This run uses the ASAP7 PDK with modified .lib files. The gates' delay, capacitance and power values were changed, so the results differ from those of the original ASAP7. The other PDK files (.lef, .gds, wire RC) are unchanged.

## src/rtl/axi_lite_pkg.sv

```systemverilog
// Shared AXI-Lite response codes and result-function mode encodings.
package axi_lite_pkg;

  localparam logic [1:0] RESP_OKAY   = 2'b00;
  localparam logic [1:0] RESP_SLVERR = 2'b10;

  localparam logic [1:0] MODE_INV  = 2'd0;
  localparam logic [1:0] MODE_PASS = 2'd1;
  localparam logic [1:0] MODE_INC  = 2'd2;
  localparam logic [1:0] MODE_REV  = 2'd3;

endpackage

```

## src/rtl/axi_lite_proc_unit.sv

```systemverilog
// Combinational result function f(x), selected by the MODE register.
module axi_lite_proc_unit
  import axi_lite_pkg::*;
#(
  parameter int DATA_WIDTH = 32
) (
  input  logic [1:0]            mode,
  input  logic [DATA_WIDTH-1:0] din,
  output logic [DATA_WIDTH-1:0] dout
);

  always_comb begin
    dout = din;
    case (mode)
      MODE_INV:  dout = ~din;
      MODE_PASS: dout = din;
      MODE_INC:  dout = din + DATA_WIDTH'(1);
      MODE_REV: begin
        for (int i = 0; i < DATA_WIDTH; i++) begin
          dout[i] = din[DATA_WIDTH-1-i];
        end
      end
      default:   dout = din;
    endcase
  end

endmodule

```

## src/rtl/axi_lite_regfile_proc.sv

```systemverilog
// AXI-Lite register file: data registers, derived result registers and a MODE register.
module axi_lite_regfile_proc
  import axi_lite_pkg::*;
#(
  parameter  int DATA_WIDTH = 32,
  parameter  int NUM_REGS   = 4,
  localparam int ADDR_WIDTH = $clog2(NUM_REGS) + 2
) (
  input  logic                    ACLK,
  input  logic                    ARESET,
  input  logic [ADDR_WIDTH-1:0]   AWADDR,
  input  logic                    AWVALID,
  output logic                    AWREADY,
  input  logic [DATA_WIDTH-1:0]   WDATA,
  input  logic [DATA_WIDTH/8-1:0] WSTRB,
  input  logic                    WVALID,
  output logic                    WREADY,
  output logic [1:0]              BRESP,
  output logic                    BVALID,
  input  logic                    BREADY,
  input  logic [ADDR_WIDTH-1:0]   ARADDR,
  input  logic                    ARVALID,
  output logic                    ARREADY,
  output logic [DATA_WIDTH-1:0]   RDATA,
  output logic [1:0]              RRESP,
  output logic                    RVALID,
  input  logic                    RREADY
);

  localparam int STRB_W = DATA_WIDTH / 8;
  localparam int IDX_W  = $clog2(NUM_REGS);
  localparam logic [ADDR_WIDTH-1:0] RES_BASE  = ADDR_WIDTH'(NUM_REGS);
  localparam logic [ADDR_WIDTH-1:0] MODE_ADDR = ADDR_WIDTH'(2 * NUM_REGS);

  function automatic logic [DATA_WIDTH-1:0] merge_bytes(
    input logic [DATA_WIDTH-1:0] cur,
    input logic [DATA_WIDTH-1:0] upd,
    input logic [STRB_W-1:0]     strb
  );
    logic [DATA_WIDTH-1:0] m;
    for (int b = 0; b < STRB_W; b++) begin
      m[8*b +: 8] = strb[b] ? upd[8*b +: 8] : cur[8*b +: 8];
    end
    return m;
  endfunction

  logic [DATA_WIDTH-1:0] data_q   [NUM_REGS];
  logic [DATA_WIDTH-1:0] result_q [NUM_REGS];
  logic [1:0]            mode_q;

  logic                  aw_held, w_held;
  logic [ADDR_WIDTH-1:0] aw_addr_q;
  logic [DATA_WIDTH-1:0] w_data_q;
  logic [STRB_W-1:0]     w_strb_q;

  logic                  bvalid_q, rvalid_q;
  logic [1:0]            bresp_q, rresp_q;
  logic [DATA_WIDTH-1:0] rdata_q;

  assign AWREADY = !aw_held && !bvalid_q && !ARESET;
  assign WREADY  = !w_held && !bvalid_q && !ARESET;
  assign ARREADY = !rvalid_q && !ARESET;
  assign BVALID  = bvalid_q;
  assign BRESP   = bresp_q;
  assign RVALID  = rvalid_q;
  assign RDATA   = rdata_q;
  assign RRESP   = rresp_q;

  logic aw_hs, w_hs, ar_hs, commit;
  assign aw_hs = AWVALID && AWREADY;
  assign w_hs  = WVALID && WREADY;
  assign ar_hs = ARVALID && ARREADY;

  // A beat arriving this cycle bypasses its holding register so the commit
  // edge is the same edge as the later of the two acceptances.
  assign commit = (aw_held || aw_hs) && (w_held || w_hs);

  logic [ADDR_WIDTH-1:0] wr_addr;
  logic [DATA_WIDTH-1:0] wr_data, merged, proc_out;
  logic [STRB_W-1:0]     wr_strb;
  logic [IDX_W-1:0]      wr_idx;
  logic                  wr_is_data, wr_is_mode;

  assign wr_addr    = aw_held ? aw_addr_q : AWADDR;
  assign wr_data    = w_held ? w_data_q : WDATA;
  assign wr_strb    = w_held ? w_strb_q : WSTRB;
  assign wr_idx     = wr_addr[IDX_W-1:0];
  assign wr_is_data = wr_addr < RES_BASE;
  assign wr_is_mode = wr_addr == MODE_ADDR;
  assign merged     = merge_bytes(data_q[wr_idx], wr_data, wr_strb);

  axi_lite_proc_unit #(.DATA_WIDTH(DATA_WIDTH)) u_proc (
    .mode (mode_q),
    .din  (merged),
    .dout (proc_out)
  );

  logic [IDX_W-1:0]      rd_idx;
  logic [DATA_WIDTH-1:0] rd_data;
  logic [1:0]            rd_resp;

  assign rd_idx = ARADDR[IDX_W-1:0];

  always_comb begin
    rd_data = '0;
    rd_resp = RESP_OKAY;
    if (ARADDR < RES_BASE) begin
      rd_data = data_q[rd_idx];
    end else if (ARADDR < MODE_ADDR) begin
      rd_data = result_q[rd_idx];
    end else if (ARADDR == MODE_ADDR) begin
      rd_data = DATA_WIDTH'(mode_q);
    end else begin
      rd_resp = RESP_SLVERR;
    end
  end

  // Holding-register payloads are only meaningful while their flag is set.
  always_ff @(posedge ACLK) begin
    if (aw_hs) aw_addr_q <= AWADDR;
    if (w_hs) begin
      w_data_q <= WDATA;
      w_strb_q <= WSTRB;
    end
  end

  always_ff @(posedge ACLK) begin
    if (ARESET) begin
      for (int i = 0; i < NUM_REGS; i++) begin
        data_q[i]   <= '0;
        result_q[i] <= '0;
      end
      mode_q   <= MODE_INV;
      aw_held  <= 1'b0;
      w_held   <= 1'b0;
      bvalid_q <= 1'b0;
      bresp_q  <= RESP_OKAY;
      rvalid_q <= 1'b0;
      rdata_q  <= '0;
      rresp_q  <= RESP_OKAY;
    end else begin
      if (commit) begin
        aw_held <= 1'b0;
        w_held  <= 1'b0;
      end else begin
        if (aw_hs) aw_held <= 1'b1;
        if (w_hs)  w_held  <= 1'b1;
      end

      // BVALID blocks new AW/W beats, so a commit never overlaps a pending response.
      if (commit) begin
        bvalid_q <= 1'b1;
        if (wr_is_data) begin
          data_q[wr_idx]   <= merged;
          result_q[wr_idx] <= proc_out;
          bresp_q          <= RESP_OKAY;
        end else if (wr_is_mode) begin
          if (wr_strb[0]) mode_q <= wr_data[1:0];
          bresp_q <= RESP_OKAY;
        end else begin
          bresp_q <= RESP_SLVERR;
        end
      end else if (bvalid_q && BREADY) begin
        bvalid_q <= 1'b0;
      end

      if (ar_hs) begin
        rvalid_q <= 1'b1;
        rdata_q  <= rd_data;
        rresp_q  <= rd_resp;
      end else if (rvalid_q && RREADY) begin
        rvalid_q <= 1'b0;
      end
    end
  end

endmodule

```

## config.mk

```make
export PLATFORM = asap7
export DESIGN_NAME = axi_lite_regfile_proc
export DESIGN_NICKNAME = d
export VERILOG_FILES = /design/src/rtl/axi_lite_pkg.sv /design/src/rtl/axi_lite_proc_unit.sv /design/src/rtl/axi_lite_regfile_proc.sv
export SDC_FILE = /design/constraint.sdc
export NUM_CORES = 1
export LEC_CHECK = 0
export BC_NLDM_LIB_FILES = /design/modified/asap7sc7p5t_AO_RVT_FF_nldm_211120.lib /design/modified/asap7sc7p5t_INVBUF_RVT_FF_nldm_220122.lib /design/modified/asap7sc7p5t_OA_RVT_FF_nldm_211120.lib /design/modified/asap7sc7p5t_SIMPLE_RVT_FF_nldm_211120.lib /design/modified/asap7sc7p5t_SEQ_RVT_FF_nldm_220123.lib
export BUFFER_PORTS_ARGS = -buffer_cell BUFx4_ASAP7_75t_R
export CAP_MARGIN = 0
export CORE_ASPECT_RATIO = 1.5
export CORE_MARGIN = 0.75
export CORE_UTILIZATION = 30
export CORNER = BC
export DETAILED_ROUTE_END_ITERATION = 8
export REMOVE_ABC_BUFFERS = 1
export SYNTH_ARGS = -nofsm -noshare
export SYNTH_HDL_FRONTEND = slang
export SYNTH_HIERARCHICAL = 1
export SYNTH_MINIMUM_KEEP_SIZE = 0
export SYNTH_SLANG_ARGS = --single-unit
```

## constraint.sdc

```tcl
# times in ps, capacitances in fF
create_clock -name ACLK -period 610 [get_ports ACLK]
set_input_delay 30.5 -clock ACLK [delete_from_list [all_inputs] [get_ports ACLK]]
set_output_delay 30.5 -clock ACLK [all_outputs]
set_load 3 [all_outputs]
```

## asap7_excerpts/config.mk

```make
# Excerpt of asap7/config.mk
# A value set with ?= is a default, which the design's own settings replace.
export DONT_USE_CELLS          = *x1p*_ASAP7* *xp*_ASAP7*
export DONT_USE_CELLS          += SDF* ICG*
export IO_PLACER_H             ?= M4
export IO_PLACER_V             ?= M5
export MIN_ROUTING_LAYER       ?= M2
export MIN_CLK_ROUTING_LAYER   ?= M4
export MAX_ROUTING_LAYER       ?= M7
```

## asap7_excerpts/tech.lef

```lef
# Excerpt of asap7/lef/asap7_tech_1x_201209.lef
LAYER M2
  TYPE ROUTING ;
  DIRECTION HORIZONTAL ;
  WIDTH 0.018 ;
  PITCH 0.045 0.036 ;
END M2
LAYER M3
  TYPE ROUTING ;
  DIRECTION VERTICAL ;
  PITCH 0.036 ;
  WIDTH 0.018 ;
END M3
LAYER M4
  TYPE ROUTING ;
  DIRECTION HORIZONTAL ;
  PITCH 0.048 ;
  WIDTH 0.024 ;
END M4
LAYER M5
  TYPE ROUTING ;
  DIRECTION VERTICAL ;
  PITCH 0.048 ;
  WIDTH 0.024 ;
END M5
LAYER M6
  TYPE ROUTING ;
  DIRECTION HORIZONTAL ;
  PITCH 0.064 ;
  WIDTH 0.032 ;
END M6
LAYER M7
  TYPE ROUTING ;
  DIRECTION VERTICAL ;
  PITCH 0.064 ;
  WIDTH 0.032 ;
  TYPE ROUTING ;
  DIRECTION VERTICAL ;
END M7
# Excerpt of asap7/lef/asap7sc7p5t_28_R_1x_220121a.lef
SITE asap7sc7p5t
  CLASS CORE ;
  SIZE 0.054 BY 0.270 ;
END asap7sc7p5t
```

## asap7_excerpts/setRC.tcl

```tcl
# Excerpt of asap7/setRC.tcl
# Resistance in kohm and capacitance in fF, per um of wire. Final timing uses extracted values instead.
set_layer_rc -layer M2 -resistance 4.62311E-02 -capacitance 1.84542E-01
set_layer_rc -layer M3 -resistance 3.63251E-02 -capacitance 1.53955E-01
set_layer_rc -layer M4 -resistance 2.03083E-02 -capacitance 1.89434E-01
set_layer_rc -layer M5 -resistance 1.93005E-02 -capacitance 1.71593E-01
set_layer_rc -layer M6 -resistance 1.18619E-02 -capacitance 1.76146E-01
set_layer_rc -layer M7 -resistance 1.25311E-02 -capacitance 1.47030E-01
set_wire_rc -signal -resistance 3.23151E-02 -capacitance 1.73323E-01
set_wire_rc -clock -resistance 5.13971E-02 -capacitance 1.44549E-01
```

## asap7_excerpts/modified/cells.lib

```liberty
/* modified .lib (not the original values) */
/* Excerpt of the modified library that the flow read. It holds, for a selection of cell families,
   the type with the most total area after synthesis (run 1). It also covers part of the worst setup
   path after synthesis (run 1). Delay tables are given for some arcs of that path, cut to the rows
   and columns near its slews and loads. Of an arc's conditions, only those that set its delay on
   the path are kept. The other tables are samples, cut to their first index points. Units and
   nominal conditions, the same in each file, are given once. Other cells, attributes and tables are
   omitted. */
/* /design/modified/asap7sc7p5t_AO_RVT_FF_nldm_211120.lib (modified) */
library (asap7sc7p5t_AO_RVT_FF_nldm_211120) {
  delay_model : table_lookup;
  capacitive_load_unit (1,ff);
  leakage_power_unit : "1pW";
  time_unit : "1ps";
  voltage_unit : "1V";
  nom_voltage : 0.77;
  lu_table_template (delay_template_7x7_x1) {
    variable_1 : input_net_transition;
    variable_2 : total_output_net_capacitance;
  }
  power_lut_template (power_template_7x7_x1) {
    variable_1 : input_transition_time;
    variable_2 : total_output_net_capacitance;
  }
  cell (AO21x1_ASAP7_75t_R) {
    area : 0.08748;
    leakage_power () {
      value : 53.3098;
    }
    pin (Y) {
      direction : output;
      function : "(A1 * A2) + (B)";
      internal_power () {
        related_pin : "B";
        when : "(!A1 * !A2)";
        rise_power (power_template_7x7_x1) {
          index_1 ("5, 10");
          index_2 ("0.72, 1.44, 2.88");
          values ( \
            "0.181862, 0.190418, 0.197837", \
            "0.17313, 0.18017, 0.187849" \
          );
        }
      }
    }
    pin (A1) {
      direction : input;
      capacitance : 0.880411;
    }
    pin (A2) {
      direction : input;
      capacitance : 0.900526;
    }
    pin (B) {
      direction : input;
      capacitance : 0.900937;
    }
  }
  cell (AOI22x1_ASAP7_75t_R) {
    area : 0.1458;
    pin (Y) {
      direction : output;
      function : "(!A1 * !B1) + (!A1 * !B2) + (!A2 * !B1) + (!A2 * !B2)";
      timing () {
        related_pin : "A2";
        timing_sense : negative_unate;
        timing_type : combinational;
        when : "(A1 * !B1 * B2)";
        cell_rise (delay_template_7x7_x1) {
          index_1 ("10, 20, 40");
          index_2 ("0.72, 1.44");
          values ( \
            "15.1596, 18.0044", \
            "18.964, 22.5696", \
            "24.3238, 28.9851" \
          );
        }
      }
    }
    pin (A1) {
      direction : input;
      capacitance : 1.70245;
    }
    pin (A2) {
      direction : input;
      capacitance : 1.89564;
    }
    pin (B1) {
      direction : input;
      capacitance : 1.56653;
    }
    pin (B2) {
      direction : input;
      capacitance : 1.77296;
    }
  }
}
/* /design/modified/asap7sc7p5t_INVBUF_RVT_FF_nldm_220122.lib (modified) */
library (asap7sc7p5t_INVBUF_RVT_FF_nldm_211120) {
  lu_table_template (delay_template_7x7_x1) {
    variable_1 : input_net_transition;
    variable_2 : total_output_net_capacitance;
  }
  cell (BUFx2_ASAP7_75t_R) {
    area : 0.0729;
    leakage_power () {
      value : 86.9786;
    }
    pin (Y) {
      direction : output;
      function : "A";
    }
    pin (A) {
      direction : input;
      capacitance : 0.802088;
    }
  }
  cell (BUFx6f_ASAP7_75t_R) {
    area : 0.1458;
    pin (Y) {
      direction : output;
      function : "A";
      timing () {
        related_pin : "A";
        timing_sense : positive_unate;
        timing_type : combinational;
        cell_fall (delay_template_7x7_x1) {
          index_1 ("20, 40, 80");
          index_2 ("5.76, 11.52");
          values ( \
            "20.4357, 23.4983", \
            "25.5267, 28.7314", \
            "32.6946, 36.1411" \
          );
        }
      }
    }
    pin (A) {
      direction : input;
      capacitance : 1.85309;
    }
  }
  cell (INVx1_ASAP7_75t_R) {
    area : 0.04374;
    leakage_power () {
      value : 19.2436;
    }
    pin (Y) {
      direction : output;
      function : "!A";
      timing () {
        related_pin : "A";
        timing_sense : negative_unate;
        timing_type : combinational;
        cell_fall (delay_template_7x7_x1) {
          index_1 ("20, 40");
          index_2 ("0.72, 1.44");
          values ( \
            "9.82265, 13.4115", \
            "12.3433, 17.182" \
          );
        }
      }
    }
    pin (A) {
      direction : input;
      capacitance : 0.977714;
    }
  }
}
/* /design/modified/asap7sc7p5t_OA_RVT_FF_nldm_211120.lib (modified) */
library (asap7sc7p5t_OA_RVT_FF_nldm_211120) {
  lu_table_template (delay_template_7x7_x1) {
    variable_1 : input_net_transition;
    variable_2 : total_output_net_capacitance;
  }
  power_lut_template (power_template_7x7_x1) {
    variable_1 : input_transition_time;
    variable_2 : total_output_net_capacitance;
  }
  cell (OA211x2_ASAP7_75t_R) {
    area : 0.11664;
    leakage_power () {
      value : 67.0207;
    }
    pin (Y) {
      direction : output;
      function : "(A1 * B * C) + (A2 * B * C)";
      internal_power () {
        related_pin : "C";
        when : "(!A1 * A2 * B)";
        rise_power (power_template_7x7_x1) {
          index_1 ("5, 10, 20");
          index_2 ("1.44, 2.88, 5.76");
          values ( \
            "0.418437, 0.429376, 0.446212", \
            "0.414556, 0.425125, 0.442107", \
            "0.40974, 0.418669, 0.423876" \
          );
        }
      }
    }
    pin (A1) {
      direction : input;
      capacitance : 0.730574;
    }
    pin (A2) {
      direction : input;
      capacitance : 0.770066;
    }
    pin (B) {
      direction : input;
      capacitance : 0.589973;
    }
    pin (C) {
      direction : input;
      capacitance : 0.603802;
    }
  }
  cell (OAI21x1_ASAP7_75t_R) {
    area : 0.11664;
    pin (Y) {
      direction : output;
      function : "(!A1 * !A2) + (!B)";
      timing () {
        related_pin : "B";
        timing_sense : negative_unate;
        timing_type : combinational;
        when : "(!A1 * A2)";
        cell_rise (delay_template_7x7_x1) {
          index_1 ("20, 40");
          index_2 ("0.72, 1.44, 2.88");
          values ( \
            "13.3664, 16.5311, 21.5649", \
            "17.5679, 21.8714, 28.7377" \
          );
        }
      }
    }
    pin (A1) {
      direction : input;
      capacitance : 1.67293;
    }
    pin (A2) {
      direction : input;
      capacitance : 1.45654;
    }
    pin (B) {
      direction : input;
      capacitance : 1.8615;
    }
  }
}
/* /design/modified/asap7sc7p5t_SIMPLE_RVT_FF_nldm_211120.lib (modified) */
library (asap7sc7p5t_SIMPLE_RVT_FF_nldm_250407) {
  lu_table_template (delay_template_7x7) {
    variable_1 : input_net_transition;
    variable_2 : total_output_net_capacitance;
  }
  cell (AND4x1_ASAP7_75t_R) {
    area : 0.10206;
    cell_leakage_power : 32.8585;
    leakage_power () {
      value : 32.8585;
    }
    pin (Y) {
      direction : output;
      function : "(A * B * C * D)";
    }
    pin (A) {
      direction : input;
      capacitance : 0.940354;
    }
    pin (B) {
      direction : input;
      capacitance : 0.877818;
    }
    pin (C) {
      direction : input;
      capacitance : 0.875319;
    }
    pin (D) {
      direction : input;
      capacitance : 0.90098;
    }
  }
  cell (AND4x2_ASAP7_75t_R) {
    area : 0.11664;
    pin (Y) {
      direction : output;
      function : "(A * B * C * D)";
      timing () {
        related_pin : "D";
        timing_sense : positive_unate;
        timing_type : combinational;
        cell_rise (delay_template_7x7) {
          index_1 ("40, 80");
          index_2 ("1.44, 2.88");
          values ( \
            "54.4839, 60.5638", \
            "58.9851, 65.1929" \
          );
        }
      }
    }
    pin (A) {
      direction : input;
      capacitance : 0.939293;
    }
    pin (B) {
      direction : input;
      capacitance : 0.877508;
    }
    pin (C) {
      direction : input;
      capacitance : 0.874255;
    }
    pin (D) {
      direction : input;
      capacitance : 0.89961;
    }
  }
  cell (NAND2x1_ASAP7_75t_R) {
    area : 0.08748;
    cell_leakage_power : 59.1485;
    leakage_power () {
      value : 59.1485;
    }
    pin (Y) {
      direction : output;
      function : "(!A) + (!B)";
      timing () {
        related_pin : "A";
        timing_sense : negative_unate;
        timing_type : combinational;
        cell_rise (delay_template_7x7) {
          index_1 ("10, 20");
          index_2 ("0.72, 1.44, 2.88, 5.76");
          values ( \
            "11.0849, 13.4617, 18.0856, 27.1409", \
            "14.5073, 17.3353, 22.1415, 31.2132" \
          );
        }
      }
    }
    pin (A) {
      direction : input;
      capacitance : 1.18688;
    }
    pin (B) {
      direction : input;
      capacitance : 1.1886;
    }
  }
  cell (NOR2x1_ASAP7_75t_R) {
    area : 0.08748;
    cell_leakage_power : 25.2301;
    leakage_power () {
      value : 25.2301;
    }
    pin (Y) {
      direction : output;
      function : "(!A * !B)";
      timing () {
        related_pin : "A";
        timing_sense : negative_unate;
        timing_type : combinational;
        cell_rise (delay_template_7x7) {
          index_1 ("5, 10, 20");
          index_2 ("0.72, 1.44, 2.88");
          values ( \
            "7.00172, 8.95111, 12.7639", \
            "8.25938, 10.271, 14.1028", \
            "9.87965, 12.278, 16.5358" \
          );
        }
      }
    }
    pin (A) {
      direction : input;
      capacitance : 1.48164;
    }
    pin (B) {
      direction : input;
      capacitance : 1.5017;
    }
  }
  cell (OR3x1_ASAP7_75t_R) {
    area : 0.08748;
    cell_leakage_power : 36.4034;
    leakage_power () {
      value : 36.4034;
    }
    pin (Y) {
      direction : output;
      function : "(A) + (B) + (C)";
    }
    pin (A) {
      direction : input;
      capacitance : 0.928247;
    }
    pin (B) {
      direction : input;
      capacitance : 0.870726;
    }
    pin (C) {
      direction : input;
      capacitance : 0.917701;
    }
  }
  cell (OR5x1_ASAP7_75t_R) {
    area : 0.11664;
    pin (Y) {
      direction : output;
      function : "(A) + (B) + (C) + (D) + (E)";
      timing () {
        related_pin : "B";
        timing_sense : positive_unate;
        timing_type : combinational;
        cell_fall (delay_template_7x7) {
          index_1 ("10, 20, 40");
          index_2 ("1.44, 2.88");
          values ( \
            "48.2535, 56.0875", \
            "51.4043, 59.2168", \
            "57.631, 65.507" \
          );
        }
      }
    }
    pin (A) {
      direction : input;
      capacitance : 0.805623;
    }
    pin (B) {
      direction : input;
      capacitance : 0.741919;
    }
    pin (C) {
      direction : input;
      capacitance : 0.739073;
    }
    pin (D) {
      direction : input;
      capacitance : 0.73965;
    }
    pin (E) {
      direction : input;
      capacitance : 0.797542;
    }
  }
  cell (TIELOx1_ASAP7_75t_R) {
    area : 0.04374;
    cell_leakage_power : 1.20633;
    leakage_power () {
      value : 1.20633;
    }
    pin (L) {
      direction : output;
      function : "0";
    }
  }
  cell (XOR2x2_ASAP7_75t_R) {
    area : 0.16038;
    cell_leakage_power : 107.25;
    leakage_power () {
      value : 107.25;
    }
    pin (Y) {
      direction : output;
      function : "(A * !B) + (!A * B)";
      timing () {
        related_pin : "A";
        timing_sense : non_unate;
        timing_type : combinational;
        cell_rise (delay_template_7x7) {
          index_1 ("5, 10, 20");
          index_2 ("1.44, 2.88");
          values ( \
            "30.7469, 34.188", \
            "32.7, 36.1466", \
            "36.0967, 39.5461" \
          );
        }
      }
    }
    pin (A) {
      direction : input;
      capacitance : 1.1452;
    }
    pin (B) {
      direction : input;
      capacitance : 1.244;
    }
  }
}
/* /design/modified/asap7sc7p5t_SEQ_RVT_FF_nldm_220123.lib (modified) */
library (asap7sc7p5t_SEQ_RVT_FF_nldm_220123) {
  lu_table_template (delay_template_7x7) {
    variable_1 : input_net_transition;
    variable_2 : total_output_net_capacitance;
  }
  power_lut_template (passive_power_template_7x1) {
    variable_1 : input_transition_time;
  }
  cell (DFFHQNx1_ASAP7_75t_R) {
    area : 0.2916;
    leakage_power () {
      value : 152.205;
    }
    pin (QN) {
      direction : output;
      function : "IQN";
      timing () {
        related_pin : "CLK";
        timing_sense : non_unate;
        timing_type : rising_edge;
        cell_fall (delay_template_7x7) {
          index_1 ("5, 10, 20");
          index_2 ("1.44, 2.88, 5.76");
          values ( \
            "47.5994, 55.2821, 67.0659", \
            "49.6317, 57.3163, 69.0988", \
            "53.244, 60.9205, 72.7068" \
          );
        }
      }
    }
    pin (CLK) {
      direction : input;
      capacitance : 0.579431;
      internal_power () {
        when : "(!D * !QN)";
        fall_power (passive_power_template_7x1) {
          index_1 ("5, 10, 20");
          values ( \
            "1.1533, 1.14399, 1.13571" \
          );
        }
      }
    }
    pin (D) {
      direction : input;
      capacitance : 0.689698;
    }
    ff (IQN,IQNN) {
      clocked_on : "CLK";
      next_state : "!D";
    }
  }
}
```

The following results are with the modified .lib, not the original.
### Yosys cells after proc, flatten, opt, wreduce, memory -nomap -nowiden

Memories as Yosys holds them, arrays and structs flattened.
Index checks and enable logic that the tools add are counted.
Widths: inputs -> output; s select.

| word-level totals | value |
|---|---|
| flip-flop bits (word level) | 82 |
| latch bits | 0 |
| RAM bits | 256 |
| bits in read-only memories | 0 |
| input port bits | 51 |
| output and inout port bits | 41 |
| word-level logic and storage cells | 81 |
| memories | 2 |

Memories:

| name | depth | width | read ports | clocked after Yosys merged registers in | write ports | line | RTL |
|---|---|---|---|---|---|---|---|
| data_q | 4 | 32 | 2 | 0 | 4 | axi_lite_regfile_proc.sv:47 | `logic [DATA_WIDTH-1:0] data_q [NUM_REGS];` |
| result_q | 4 | 32 | 1 | 0 | 4 | axi_lite_regfile_proc.sv:48 | `logic [DATA_WIDTH-1:0] result_q [NUM_REGS];` |

| cells by class | value |
|---|---|
| add/sub/neg operators | 1 |
| multiply operators | 0 |
| divide/modulo/power cells | 0 |
| magnitude comparators | 3 |
| equal/unequal tests | 5 |
| shift operators | 0 |
| multiplexer cells | 32 |
| bitwise operators | 2 |
| reduce and logical (&&, ||, !) cells | 25 |

Operator list:

| cell | number |
|---|---|
| $mux 32 | 5 |
| $pmux 32 s4 | 1 |
| $reduce_or 32->1 | 2 |
| $add 32x1->32 const B | 1 |
| $mux 8 | 4 |
| $not 32->32 | 1 |
| $mux 2 | 8 |
| $mux 1 | 12 |
| $logic_and 1x1->1 | 11 |
| $eq 4x4->1 const B | 2 |
| $lt 4x3->1 const B | 2 |
| $mux 4 | 2 |
| $logic_not 1->1 | 5 |
| $eq 2x2->1 const B | 2 |
| $lt 4x4->1 const B | 1 |
| $reduce_and 4->1 | 1 |
| $reduce_bool 2->1 | 2 |
| $eq 2x1->1 const B | 1 |
| $logic_not 2->1 | 1 |
| $logic_or 1x1->1 | 2 |
| $reduce_or 2->1 | 1 |
| $not 1->1 | 1 |

### Depth between registers and ports, before layout

Gate-level depths: netlist (run 1).

| depth | value |
|---|---|
| word-level depth | 11 |
| gate-level depth with buffers | 16 |
| gate-level depth less buffers | 12 |

### Modules after synthesis

Netlist (run 1), hierarchy kept.

By module, submodules not included:

| module | times used | cells an instance | area an instance (um^2) |
|---|---|---|---|
| axi_lite_regfile_proc | 1 | 2218 | 272.967 |
| axi_lite_proc_unit | 1 | 240 | 24.684 |

### Least setup slack after synthesis (run 1)

No wires, ideal clock.

| timing path | value |
|---|---|
| path type | register to register |
| start point | register aw_held |
| end point | memory result_q[3][30] |
| arrival | 675.6 ps |
| slack | -80.1 ps |
| stages on the path, launching flop included | 16 |
| clock period less this slack | 690.1 ps |
| cells stage by stage | DFFHQNx1 -> BUFx6f -> NAND2x1 -> OAI21x1 -> BUFx3 -> BUFx3 -> AOI22x1 -> OA31x2 -> AND5x1 -> AND4x2 -> AND4x2 -> OA21x2 -> OA31x2 -> INVx1 -> OR5x1 -> OAI21x1 |

RTL lines:

| item | line | RTL |
|---|---|---|
| start: declaration | axi_lite_regfile_proc.sv:51 | `logic aw_held, w_held;` |
| start signal: assignment | axi_lite_regfile_proc.sv:134 | `aw_held <= 1'b0;` |
| start signal: assignment | axi_lite_regfile_proc.sv:143 | `aw_held <= 1'b0;` |
| start signal: assignment | axi_lite_regfile_proc.sv:146 | `if (aw_hs) aw_held <= 1'b1;` |
| end: declaration | axi_lite_regfile_proc.sv:48 |  |

### Cells and area after synthesis (run 1), for the excerpt's cell types

Instances and area:

| library cell | number | total area (um^2) |
|---|---|---|
| DFFHQNx1 | 336 | 97.978 |
| OA211x2 | 204 | 23.795 |
| AO21x1 | 233 | 20.383 |
| BUFx2 | 220 | 16.038 |
| NOR2x1 | 175 | 15.309 |
| NAND2x1 | 162 | 14.172 |
| INVx1 | 300 | 13.122 |
| AND4x1 | 74 | 7.552 |
| OR3x1 | 70 | 6.124 |
| OAI21x1 | 52 | 6.065 |
| AOI22x1 | 35 | 5.103 |
| OR5x1 | 33 | 3.849 |
| AND4x2 | 8 | 0.933 |
| BUFx6f | 6 | 0.875 |
| XOR2x2 | 1 | 0.160 |
| TIELOx1 | 1 | 0.044 |
| types not in the excerpt (26) | 548 | 66.149 |
| all cells | 2458 | 297.651 |

### Cell delays on the worst setup path before layout (run 1)

No wires, ideal clock.

| start of the path | value |
|---|---|
| path type | register to register |
| clock arrival at the launching flip-flop | 0.0 ps |

Arcs:

| library cell | pins | edges | input transition (ps) | fanout | load capacitance (fF) | cell delay (ps) |
|---|---|---|---|---|---|---|
| DFFHQNx1 | CLK->QN | rise->fall | 0.0 | 2 | 2.83 | 53.0 |
| BUFx6f | A->Y | fall->fall | 32.6 | 10 | 11.18 | 26.6 |
| NAND2x1 | A->Y | fall->rise | 15.4 | 2 | 2.72 | 19.8 |
| OAI21x1 | B->Y | rise->fall | 26.5 | 5 | 4.31 | 35.2 |
| BUFx3 | A->Y | fall->fall | 49.8 | 10 | 8.97 | 34.4 |
| BUFx3 | A->Y | fall->fall | 21.5 | 10 | 18.95 | 36.4 |
| AOI22x1 | A2->Y | fall->rise | 38.6 | 1 | 1.30 | 27.7 |
| OA31x2 | A2->Y | rise->rise | 35.0 | 12 | 9.74 | 71.9 |
| AND5x1 | C->Y | rise->rise | 62.4 | 3 | 2.36 | 73.8 |
| AND4x2 | C->Y | rise->rise | 41.5 | 6 | 6.11 | 74.0 |
| AND4x2 | D->Y | rise->rise | 49.9 | 2 | 2.65 | 60.7 |
| OA21x2 | A2->Y | rise->rise | 30.1 | 1 | 1.30 | 37.3 |
| OA31x2 | A2->Y | rise->rise | 15.6 | 4 | 3.79 | 47.3 |
| INVx1 | A->Y | rise->fall | 29.9 | 1 | 0.74 | 11.2 |
| OR5x1 | B->Y | fall->fall | 13.7 | 1 | 1.86 | 51.7 |
| OAI21x1 | B->Y | fall->rise | 26.8 | 1 | 0.69 | 14.6 |

| end of the path | value |
|---|---|
| arrival | 675.6 ps |
| required time | 595.5 ps |
| slack | -80.1 ps |

The following results are with the modified .lib, not the original.
==> flow_metrics.env, run 1 <==
export IMPL_maxCapViolCount=0
export IMPL_swShare_pct=28.72
export IMPL_dpl_worst_slack_ps=-34.23
export IMPL_drt_m2_wl_um=3071
export IMPL_instances_no_fill=3028
export IMPL_synth_top_area_share_pct=32.92
export IMPL_grt_usage_pct=9.393
export IMPL_clock_sinks=336
export IMPL_crit_fanout=8
export IMPL_p_leak_nw=174.0
export IMPL_yosys_top_cells_area="DFFHQNx1 (33%), OA211x2 (8.0%), AO21x1 (6.8%)"
export IMPL_drc_errors=0
export IMPL_critPathLaunch="aw_held$_SDFFE_PP0P_"
export IMPL_cp_required_ps=682
export IMPL_crit_path_end_kind="flip-flop"
export IMPL_synth_area_per_cell_um2=0.1211
export IMPL_worst_slew_pin_slew_ps=300.0
export IMPL_critPathSlowestCell="AND5x2"
export IMPL_p_clk_share_pct=20.6
export IMPL_cts_buffers=15
export IMPL_gp_routability_congestion=0.5789
export IMPL_hp_start="ARESET"
export IMPL_clockRootBuffer="BUFx8"
export IMPL_grt_pass1_vias=21600
export IMPL_drv_slew=0
export IMPL_yosys_register_bits=336
export IMPL_fin_crit_sh_pct=105.1
export IMPL_ys_warn_count=33
export IMPL_worst_slack_ps=-31.00
export IMPL_drt_wl_total_um=8858
export IMPL_antenna_cells=0
export IMPL_p_sw_mw=0.8303
export IMPL_dp_hpwl_um=5863
export IMPL_area_growth_pct=13.99
export IMPL_fillers=4855
export IMPL_synth_cell_types=42
export IMPL_die_area_um2=1091
export IMPL_period_needed_ps=641.0
export IMPL_cts_tree="built"
export IMPL_failed_checks="setup timing"
export IMPL_drt_initial_drc_count=568
export IMPL_hold_viol_final=0
export IMPL_cpPeakStageDelay_ps=67
export IMPL_syn_inst=2458
export IMPL_nNetsFinal=2715
export IMPL_fin_area_um2=339.3
export IMPL_crit_family="simple AND/OR/NAND/NOR gates"
export IMPL_finalHoldWorstSlack_ps=5.875
export IMPL_reg2reg_from="aw_held$_SDFFE_PP0P_"
export IMPL_clock_path_buffers=3
export IMPL_rsz0062_at_grt="true"
export IMPL_cp_arrival_ps=713
export IMPL_tns_ps=-1187
export IMPL_routedWlPerCell_um=2.925
export IMPL_pwr_share_comb_pct=29.7
export IMPL_setup_worst_path_class="reg2reg"
export IMPL_first_pass_iters=4
export IMPL_final_setup_viol_count=83
export IMPL_status="complete, but fails checks"
export IMPL_crit_top_cell="BUFx6f"
export IMPL_internal_power_mw=2.061
export IMPL_max_freq_mhz=1560
export IMPL_critPathLaunchType="flip-flop"
export IMPL_r2r_slack_ps=-31
export IMPL_peakVddDrop_v=0.002905
export IMPL_ioPinCount=92
export IMPL_rows=142
export IMPL_power_mw=2.891
export IMPL_synth_most_common_cell="DFFHQNx1"
export IMPL_syn_cell_area_um2=297.7
export IMPL_clock_latency_ps=87
export IMPL_grt_overflow_total=0
export IMPL_p_seq_share_pct=49.7
export IMPL_ys_async_sr_fraction_pct=0
export IMPL_powerDensity_nw_per_um2=8521
export IMPL_vias=24580
export IMPL_core_area_um2=985.5
export IMPL_cts_htree_levels=1
export IMPL_synth_commonest_cells="DFFHQNx1 (336), INVx1 (300), AO21x1 (233)"
export IMPL_synth_main_ff_cell="DFFHQNx1"
export IMPL_die_h_um=40.08
export IMPL_wl_m4_um=603
export IMPL_crit_chain="BUFx6f > BUFx6f > OAI21x1 > BUFx8 > BUFx6f > OA22x2 > OA31x2 > AND5x2 > AND4x2 > AND4x2 > OA21x2 > OA31x2 > BUFx3 > AND4x1 > AO21x1"
export IMPL_synth_top_area_cell="DFFHQNx1"
export IMPL_placed_cells=2845
export IMPL_portBuffers=89
export IMPL_die_w_um=27.22
export IMPL_fin_skew_ps=11.87
export IMPL_wl_m3_um=4991
export IMPL_grt_max_degree=93
export IMPL_critPathBufInv=5
export IMPL_yosysSeqAreaShare_pct=32.92
export IMPL_start_util_pct=30.20
export IMPL_viasPerCell=8.117
export IMPL_maxSlewHeadroom_pct=6.254
export IMPL_utilization_pct=34.43
export IMPL_clkTransAtPathRegs_ps=25
export IMPL_min_path_type="in2reg"
export IMPL_placed_area_um2=318.0
export IMPL_grt_pass1_wl_um=12790
export IMPL_antenna_left=0
export IMPL_final_layout_size_suffix_gt1_share_pct=36.83
## worst register-to-register path, stage delays in order (launching register included)
cell and delay (ps):
DFFHQNx2 66, BUFx6f 23, BUFx6f 18, OAI21x1 21, BUFx8 33, BUFx6f 34
OA22x2 34, OA31x2 49, AND5x2 68, AND4x2 61, AND4x2 56, OA21x2 38
OA31x2 42, BUFx3 21, AND4x1 40, AO21x1 23
## final timing paths
kind	endpoint	depth (start not counted)
worst max-delay path	result_q[1][30]$_SDFFCE_PN0P_	15
worst min-delay path	result_q[2][10]$_SDFFCE_PN0P_	4
worst max register to register	result_q[1][30]$_SDFFCE_PN0P_	15
worst min register to register	result_q[3][10]$_DFFE_PP_	1
## cell type report
cell class / instances / area (um^2) / share of cell area (%)
Tap cell: 356 / 10.38 / 3.060
Clock inverter: 7 / 0.9623 / 0.2836
Multi-Input combinational cell: 1567 / 169.3 / 49.89
Tie cell: 2 / 0.08748 / 0.02578
Timing Repair Buffer: 442 / 42.66 / 12.57
Clock buffer: 18 / 4.666 / 1.375
Sequential cell: 336 / 98.04 / 28.89
Inverter: 300 / 13.21 / 3.893
## registers in the layout, indices dropped and copies added, names as in the netlist, 2 cells and up
name       cells
data_q       128
RDATA         32
aw_addr_q      4
mode_q         2
result_q     128
w_data_q      32
w_strb_q       4
## placed cells by master, fill, tap and decap left out, types with 6 or more instances in the layout
master / count
OAI21x1: 52
OR4x1: 32
AOI22x1: 35
NAND2x2: 6
OR3x1: 68
AND3x1: 11
AND4x1: 70
AO21x2: 14
BUFx6f: 58
OA31x2: 34
INVx1: 295
OA22x2: 32
OA21x2: 117
NOR2x1: 174
AND4x2: 12
AO21x1: 219
OR5x1: 33
OR2x2: 36
OA211x2: 204
AO221x1: 6
AO32x1: 140
AOI211x1: 9
AO22x1: 35
DFFHQNx1: 333
AND2x2: 14
BUFx16f: 12
BUFx2: 130
AO221x2: 6
BUFx3: 159
AND3x4: 7
NAND2x1: 157
BUFx4: 88
## cells by family after synthesis
group,share of synthesized area [%]
buf+inv,10.97
other cells,0.01470
flops,32.92
simple gates,20.56
compound gates,35.48
xor+xnor,0.05388
## routing by layer
layer	track usage [%]	share of wire, %
M3	22.64	56
M5	1.590	2.2
M6	0	0
M4	1.046	6.8
M2	19.38	35
M7	0	0
## power by group through the flow
| stage | sequential (mW) | combinational [mW] | clock, mW |
|---|---|---|---|
| 2_1_floorplan | 1.51 | 0.563 | 0 |
| 3_3_place_gp | 1.49 | 0.779 | 0 |
| 3_5_place_dp | 1.49 | 0.780 | 0 |
| 4_1_cts | 1.44 | 0.838 | 0.598 |
| 5_1_grt | 1.44 | 0.881 | 0.618 |
| 6_report | 1.44 | 0.860 | 0.594 |
## repair_timing
item                                   CTS  global route
setup buffers                           13            13
setup endpoints to repair               92           101
hold buffers                           127             1
pin swaps                               33            43
gates cloned                             0             3
gates resized for setup                 51            24
endpoints found under the hold margin   52             1
No activity file was read; power rests on OpenSTA's default activity.
==> inputs of run 2 (changes only) <==
--- a/config.mk
+++ b/config.mk
@@ -8,12 +8,13 @@
 export BC_NLDM_LIB_FILES = /design/modified/asap7sc7p5t_AO_RVT_FF_nldm_211120.lib /design/modified/asap7sc7p5t_INVBUF_RVT_FF_nldm_220122.lib /design/modified/asap7sc7p5t_OA_RVT_FF_nldm_211120.lib /design/modified/asap7sc7p5t_SIMPLE_RVT_FF_nldm_211120.lib /design/modified/asap7sc7p5t_SEQ_RVT_FF_nldm_220123.lib
 export BUFFER_PORTS_ARGS = -buffer_cell BUFx4_ASAP7_75t_R
 export CAP_MARGIN = 0
-export CORE_ASPECT_RATIO = 1.5
+export CORE_ASPECT_RATIO = 0.6
 export CORE_MARGIN = 0.75
 export CORE_UTILIZATION = 30
 export CORNER = BC
 export DETAILED_ROUTE_END_ITERATION = 8
 export REMOVE_ABC_BUFFERS = 1
+export SKIP_LAST_GASP = 1
 export SYNTH_ARGS = -nofsm -noshare
 export SYNTH_HDL_FRONTEND = slang
 export SYNTH_HIERARCHICAL = 1
The following results are with the modified .lib, not the original.
==> run 2 against run 1 <==
The run still ends with setup timing unresolved. Clock-buffer cell count rose by 1. Maximum frequency barely moved. Sequential cell count did not move. Die area rose by 0.10%. Critical path type unchanged.
==> flow_metrics.env, run 2 (same netlist as run 1, synthesis figures left out) <==
export IMPL_viasPerCell=8.820
export IMPL_worst_slew_pin_slew_ps=271.3
export IMPL_peakVddDrop_v=0.003350
export IMPL_nNetsFinal=2686
export IMPL_cp_required_ps=678
export IMPL_drv_slew=0
export IMPL_start_util_pct=30.16
export IMPL_grt_overflow_total=0
export IMPL_placed_area_um2=312.0
export IMPL_antenna_cells=0
export IMPL_cts_tree="built"
export IMPL_reg_top3="data_q: 128 flops, result_q: 128 flops"
export IMPL_final_layout_size_suffix_gt1_share_pct=35.98
export IMPL_grt_max_degree=99
export IMPL_crit_path_end_kind="flip-flop"
export IMPL_hold_viol_final=0
export IMPL_fin_skew_ps=11.99
export IMPL_maxSlewHeadroom_pct=15.23
export IMPL_period_needed_ps=641.6
export IMPL_worst_slack_ps=-31.58
export IMPL_drt_wl_total_um=9057
export IMPL_clock_latency_ps=88
export IMPL_maxCapViolCount=0
export IMPL_gp_routability_congestion=0.6040
export IMPL_fin_area_um2=332.6
export IMPL_dp_hpwl_um=5871
export IMPL_instances_no_fill=2869
export IMPL_failed_checks="setup timing"
export IMPL_portBuffers=89
export IMPL_drc_errors=0
export IMPL_drt_initial_drc_count=791
export IMPL_finalHoldWorstSlack_ps=6.916
export IMPL_cts_htree_levels=1
export IMPL_clkTransAtPathRegs_ps=23
export IMPL_clock_sinks=336
export IMPL_setup_worst_path_class="reg2reg"
export IMPL_core_area_um2=986.8
export IMPL_crit_fanout=8
export IMPL_grt_pass1_wl_um=13130
export IMPL_layout_common_cells="DFFHQNx1 (333), INVx1 (296), AO21x1 (220), OA211x2 (204), NOR2x1 (174)"
export IMPL_area_growth_pct=11.73
export IMPL_antenna_left=0
export IMPL_first_pass_iters=6
export IMPL_clock_path_buffers=3
export IMPL_fin_crit_sh_pct=105.2
export IMPL_cts_buffers=15
export IMPL_layout_commonest_cell="DFFHQNx1"
export IMPL_vias=25310
export IMPL_clockRootBuffer="BUFx8"
export IMPL_grt_usage_pct=9.638
export IMPL_max_freq_mhz=1559
export IMPL_power_mw=2.872
export IMPL_routedWlPerCell_um=3.157
export IMPL_holdPathStages=5
export IMPL_ff2ff_path_depth=15
export IMPL_critPathLaunchType="flip-flop"
export IMPL_ioPinCount=92
export IMPL_grt_pass1_vias=21400
export IMPL_placed_cells=2694
export IMPL_p_leak_nw=171.2
export IMPL_final_setup_viol_count=49
export IMPL_die_h_um=25.90
export IMPL_rows=90
export IMPL_powerDensity_nw_per_um2=8635
export IMPL_die_w_um=42.16
export IMPL_cp_arrival_ps=709
export IMPL_rsz0062_at_grt="true"
export IMPL_die_area_um2=1092
export IMPL_min_path_type="in2reg"
export IMPL_status="complete, but fails checks"
export IMPL_tns_ps=-435.9
## run 2: cell types whose count changed in the layout (fill, tap and decap cells not counted), sizes merged
cell	previous run	this run
BUF	460	432
CKINVDC	1	2
INV	306	304
## run 2: through the flow
step / utilization [%] / setup slack [ps]
CTS: 33.45 / -20.19
detailed placement: 31.62 / -30.28
floorplan: - / -919.5
global route: 33.70 / -39.99
finish: 33.70 / -31.58
global placement: 31.62 / -27.97
## run 2: cell type report
type | instances | area [um^2]
Clock buffer | 19 | 4.739
Clock inverter | 6 | 1.021
Fill cell | 4620 | 654.2
Inverter | 300 | 13.19
Multi-Input combinational cell | 1567 | 169.3
Sequential cell | 336 | 98.04
Tap cell | 226 | 6.590
Tie cell | 2 | 0.08748
Timing Repair Buffer | 413 | 39.61
## run 2: report_power, final
| group | leakage, nW | internal, mW | total (mW) | switching, mW |
|---|---|---|---|---|
| clock network | 4.94 | 0.248 | 0.598 | 0.350 |
| registers | 55.6 | 1.40 | 1.44 | 0.0405 |
| logic | 111 | 0.394 | 0.837 | 0.443 |
| total | 171 | 2.04 | 2.87 | 0.833 |
## run 2: worst max-delay path, stage by stage (launching register included)
cell      delay (ps)
DFFHQNx2          65
BUFx6f            23
NAND2x2           14
OAI21x1           19
BUFx8             33
BUFx12f           26
AOI22x1           23
OA31x2            52
AND5x2            66
AND4x2            63
AND4x2            57
OA21x2            37
OA31x2            50
INVx1             13
OR5x1             49
OAI21x1           16
## run 2: final timing paths
kind	start	slack (ps)	end
min reg2reg	result_q[3][18]$_DFFE_PP_	56	result_q[3][18]$_DFFE_PP_
max	aw_held$_SDFFE_PP0P_	-32	result_q[3][30]$_DFFE_PP_
min	BREADY	7	BVALID$_SDFFE_PP0P_
max reg2reg	aw_held$_SDFFE_PP0P_	-32	result_q[3][30]$_DFFE_PP_
## run 2: timing repair
item                                   CTS  global route
endpoints found under the hold margin   48             0
setup endpoints to repair               67            94
cloned                                   1             1
gates resized for setup                 41            24
hold buffers                           124             0
setup buffers                           13            11
pin swaps                               32            49
## run 2: routing by layer
metal	part of all wire [%]	up-vias	track usage, %	wire [um]
M4	15	107	3.088	1355
M5	1.4	2	0.8667	123
M1	-	9213	-	-
M7	0	-	0	0
M2	41	13940	26.27	3720
M3	43	2046	16.92	3857
M6	0	0	0	0
==> inputs of run 3 (changes only) <==
--- a/config.mk
+++ b/config.mk
@@ -8,7 +8,6 @@
 export BC_NLDM_LIB_FILES = /design/modified/asap7sc7p5t_AO_RVT_FF_nldm_211120.lib /design/modified/asap7sc7p5t_INVBUF_RVT_FF_nldm_220122.lib /design/modified/asap7sc7p5t_OA_RVT_FF_nldm_211120.lib /design/modified/asap7sc7p5t_SIMPLE_RVT_FF_nldm_211120.lib /design/modified/asap7sc7p5t_SEQ_RVT_FF_nldm_220123.lib
 export BUFFER_PORTS_ARGS = -buffer_cell BUFx4_ASAP7_75t_R
 export CAP_MARGIN = 0
-export CORE_ASPECT_RATIO = 0.6
 export CORE_MARGIN = 0.75
 export CORE_UTILIZATION = 30
 export CORNER = BC
The following results are with the modified .lib, not the original.
==> run 3 against run 2 <==
Critical endpoint unchanged. Global-route usage is 0.15 points lower. Wire length is 1.9% lower. The flow still finishes with violations (setup timing). Design area grew 0.92%. Non-clock buffer count rose by 15. Register-to-register slack improved by 16 ps. Via count is 1.7% lower.
==> flow_metrics.env, run 3 (same netlist as run 1, synthesis figures left out) <==
export IMPL_p_sw_mw=0.8248
export IMPL_die_h_um=33.00
export IMPL_finalHoldWorstSlack_ps=7.702
export IMPL_placed_cells=2768
export IMPL_clock_latency_ps=89
export IMPL_rows=116
export IMPL_vias=24870
export IMPL_fillers=4753
export IMPL_clock_sinks=336
export IMPL_ff2ff_path_depth=15
export IMPL_nNetsFinal=2703
export IMPL_drt_initial_drc_count=659
export IMPL_ioPinCount=92
export IMPL_fin_area_um2=335.6
export IMPL_layout_common_cells="DFFHQNx1 (333), INVx1 (295), AO21x1 (221), OA211x2 (204), NOR2x1 (174)"
export IMPL_critPathLaunchType="flip-flop"
export IMPL_cts_buffers=17
export IMPL_rsz0062_at_grt="true"
export IMPL_drv_slew=0
export IMPL_grt_max_degree=65
export IMPL_worst_slack_ps=-16.05
export IMPL_grt_pass1_vias=21230
export IMPL_utilization_pct=34.04
export IMPL_use_m4_pct=1.742
export IMPL_cp_arrival_ps=688
export IMPL_first_pass_iters=4
export IMPL_start_util_pct=30.19
export IMPL_hold_viol_final=0
export IMPL_portBuffers=89
export IMPL_worst_slew_pin_slew_ps=226.2
export IMPL_placed_area_um2=314.4
export IMPL_status="complete, but fails checks"
export IMPL_powerDensity_nw_per_um2=8773
export IMPL_die_area_um2=1089
export IMPL_peakVddDrop_v=0.002879
export IMPL_use_m3_pct=19.77
export IMPL_maxSlewHeadroom_pct=29.32
export IMPL_clkTransAtPathRegs_ps=20
export IMPL_crit_path_end="result_q[3][30]$_DFFE_PP_"
export IMPL_clock_path_buffers=3
export IMPL_fin_skew_ps=12.01
export IMPL_swShare_pct=28.01
export IMPL_failed_checks="setup timing"
export IMPL_reg2reg_from="aw_held$_SDFFE_PP0P_"
export IMPL_p_seq_share_pct=48.9
export IMPL_grt_pass1_wl_um=12820
export IMPL_drc_errors=0
export IMPL_routedWlPerCell_um=3.008
export IMPL_instances_no_fill=2953
export IMPL_reg_top3="data_q: 128 flops, result_q: 128 flops"
export IMPL_grt_usage_pct=9.488
export IMPL_final_layout_size_suffix_gt1_share_pct=36.51
export IMPL_core_area_um2=986.0
export IMPL_crit_fanout=8
export IMPL_area_growth_pct=12.75
export IMPL_min_path_type="in2reg"
export IMPL_antenna_cells=0
export IMPL_cts_tree="built"
export IMPL_fin_crit_sh_pct=102.6
export IMPL_setup_worst_path_class="reg2reg"
export IMPL_antenna_left=0
export IMPL_power_mw=2.944
export IMPL_viasPerCell=8.422
export IMPL_dp_hpwl_um=5615
export IMPL_top_usage_layer="M2"
export IMPL_period_needed_ps=626.1
export IMPL_grt_overflow_total=0
export IMPL_maxCapViolCount=0
export IMPL_cp_required_ps=672
export IMPL_p_clk_share_pct=22.3
export IMPL_r2r_slack_ps=-16
export IMPL_drt_wl_total_um=8882
export IMPL_cts_htree_levels=1
export IMPL_gp_routability_congestion=0.5889
export IMPL_internal_power_mw=2.119
export IMPL_grt_m2_usage_pct=22.90
export IMPL_die_w_um=33.00
export IMPL_clockRootBuffer="BUFx8"
export IMPL_max_freq_mhz=1597
export IMPL_p_leak_nw=172.0
export IMPL_pwr_share_comb_pct=28.9
export IMPL_critPathLaunch="aw_held$_SDFFE_PP0P_"
export IMPL_final_setup_viol_count=28
export IMPL_crit_path_end_kind="flip-flop"
export IMPL_layout_commonest_cell="DFFHQNx1"
export IMPL_r2r_end="result_q[3][30]$_DFFE_PP_"
run 3: cell types whose count changed in the layout (fill, tap and decap cells not counted), moves of 2 or more:
| cell | previous run | this run |
|---|---|---|
| AND4x2 | 11 | 13 |
| AND4x1 | 71 | 69 |
| BUFx2 | 127 | 125 |
| INVx2 | 4 | 6 |
| AND3x2 | 1 | 4 |
| BUFx16f | 12 | 14 |
| AND3x4 | 7 | 4 |
| BUFx3 | 146 | 166 |
run 3: power groups by stage:
stage / logic, mW / clock network (mW) / registers, mW
finish: 0.850 / 0.655 / 1.44
global route: 0.873 / 0.678 / 1.44
CTS: 0.837 / 0.657 / 1.44
detailed placement: 0.770 / 0 / 1.49
global placement: 0.768 / 0 / 1.49
floorplan: 0.563 / 0 / 1.51
run 3: area by class of cell:
class                           instances  area, um^2  share of cell area (%)
Clock buffer                           25       6.240                   1.859
Clock inverter                          4      0.2770                 0.08254
Inverter                              300       13.22                   3.940
Multi-Input combinational cell       1567       169.0                   50.37
Sequential cell                       336       98.04                   29.21
Tap cell                              291       8.486                   2.528
Tie cell                                2     0.08748                 0.02607
Timing Repair Buffer                  428       40.23                   11.99
run 3: metrics by stage:
| step | worst slack [ps] | setup TNS [ps] |
|---|---|---|
| floorplan | -919.5 | -207663 |
| global placement | -36.24 | -931.1 |
| detailed placement | -38.02 | -1131 |
| CTS | -8.804 | -32.56 |
| global route | -29.71 | -794.2 |
| finish | -16.05 | -203.0 |
run 3: timing repair:
item                                    4_1_cts  5_1_grt
cloned                                        5        0
gates resized for setup                      47       18
hold endpoints to repair                     46        0
hold buffers                                123        0
endpoints found under the setup margin       76       91
pin swaps                                    49       23
setup buffers                                24        5
run 3: worst min-delay path by stage:
stage	start	endpoint	slack, ps	cells past startpoint
floorplan	ARESET	aw_held$_SDFFE_PP0P_	26	1
global placement	result_q[3][3]$_DFFE_PP_	result_q[3][3]$_DFFE_PP_	56	1
detailed placement	result_q[3][20]$_DFFE_PP_	result_q[3][20]$_DFFE_PP_	56	1
CTS	WDATA[16]	w_data_q[16]$_DFFE_PP_	2	5
global route	AWADDR[3]	aw_addr_q[3]$_DFFE_PP_	4	4
finish	AWADDR[3]	aw_addr_q[3]$_DFFE_PP_	8	4
run 3: critical path: stages, from the launching register on:
cell      delay (ps)
DFFHQNx2          65
BUFx6f            24
OR2x6             34
BUFx6f            21
BUFx6f            19
AO21x1            29
AOI22x1           24
OA31x2            50
AND4x2            59
AND5x2            55
AND4x2            58
OA21x2            37
OA31x2            47
INVx1             13
OR5x1             49
OAI21x1           16
run 3: per-layer routing:
layer,routed length (um),vias up
M1,-,9250
M2,3389,13850
M3,4376,1620
M4,939,141
M5,172,4
M6,4,0
M7,0,-
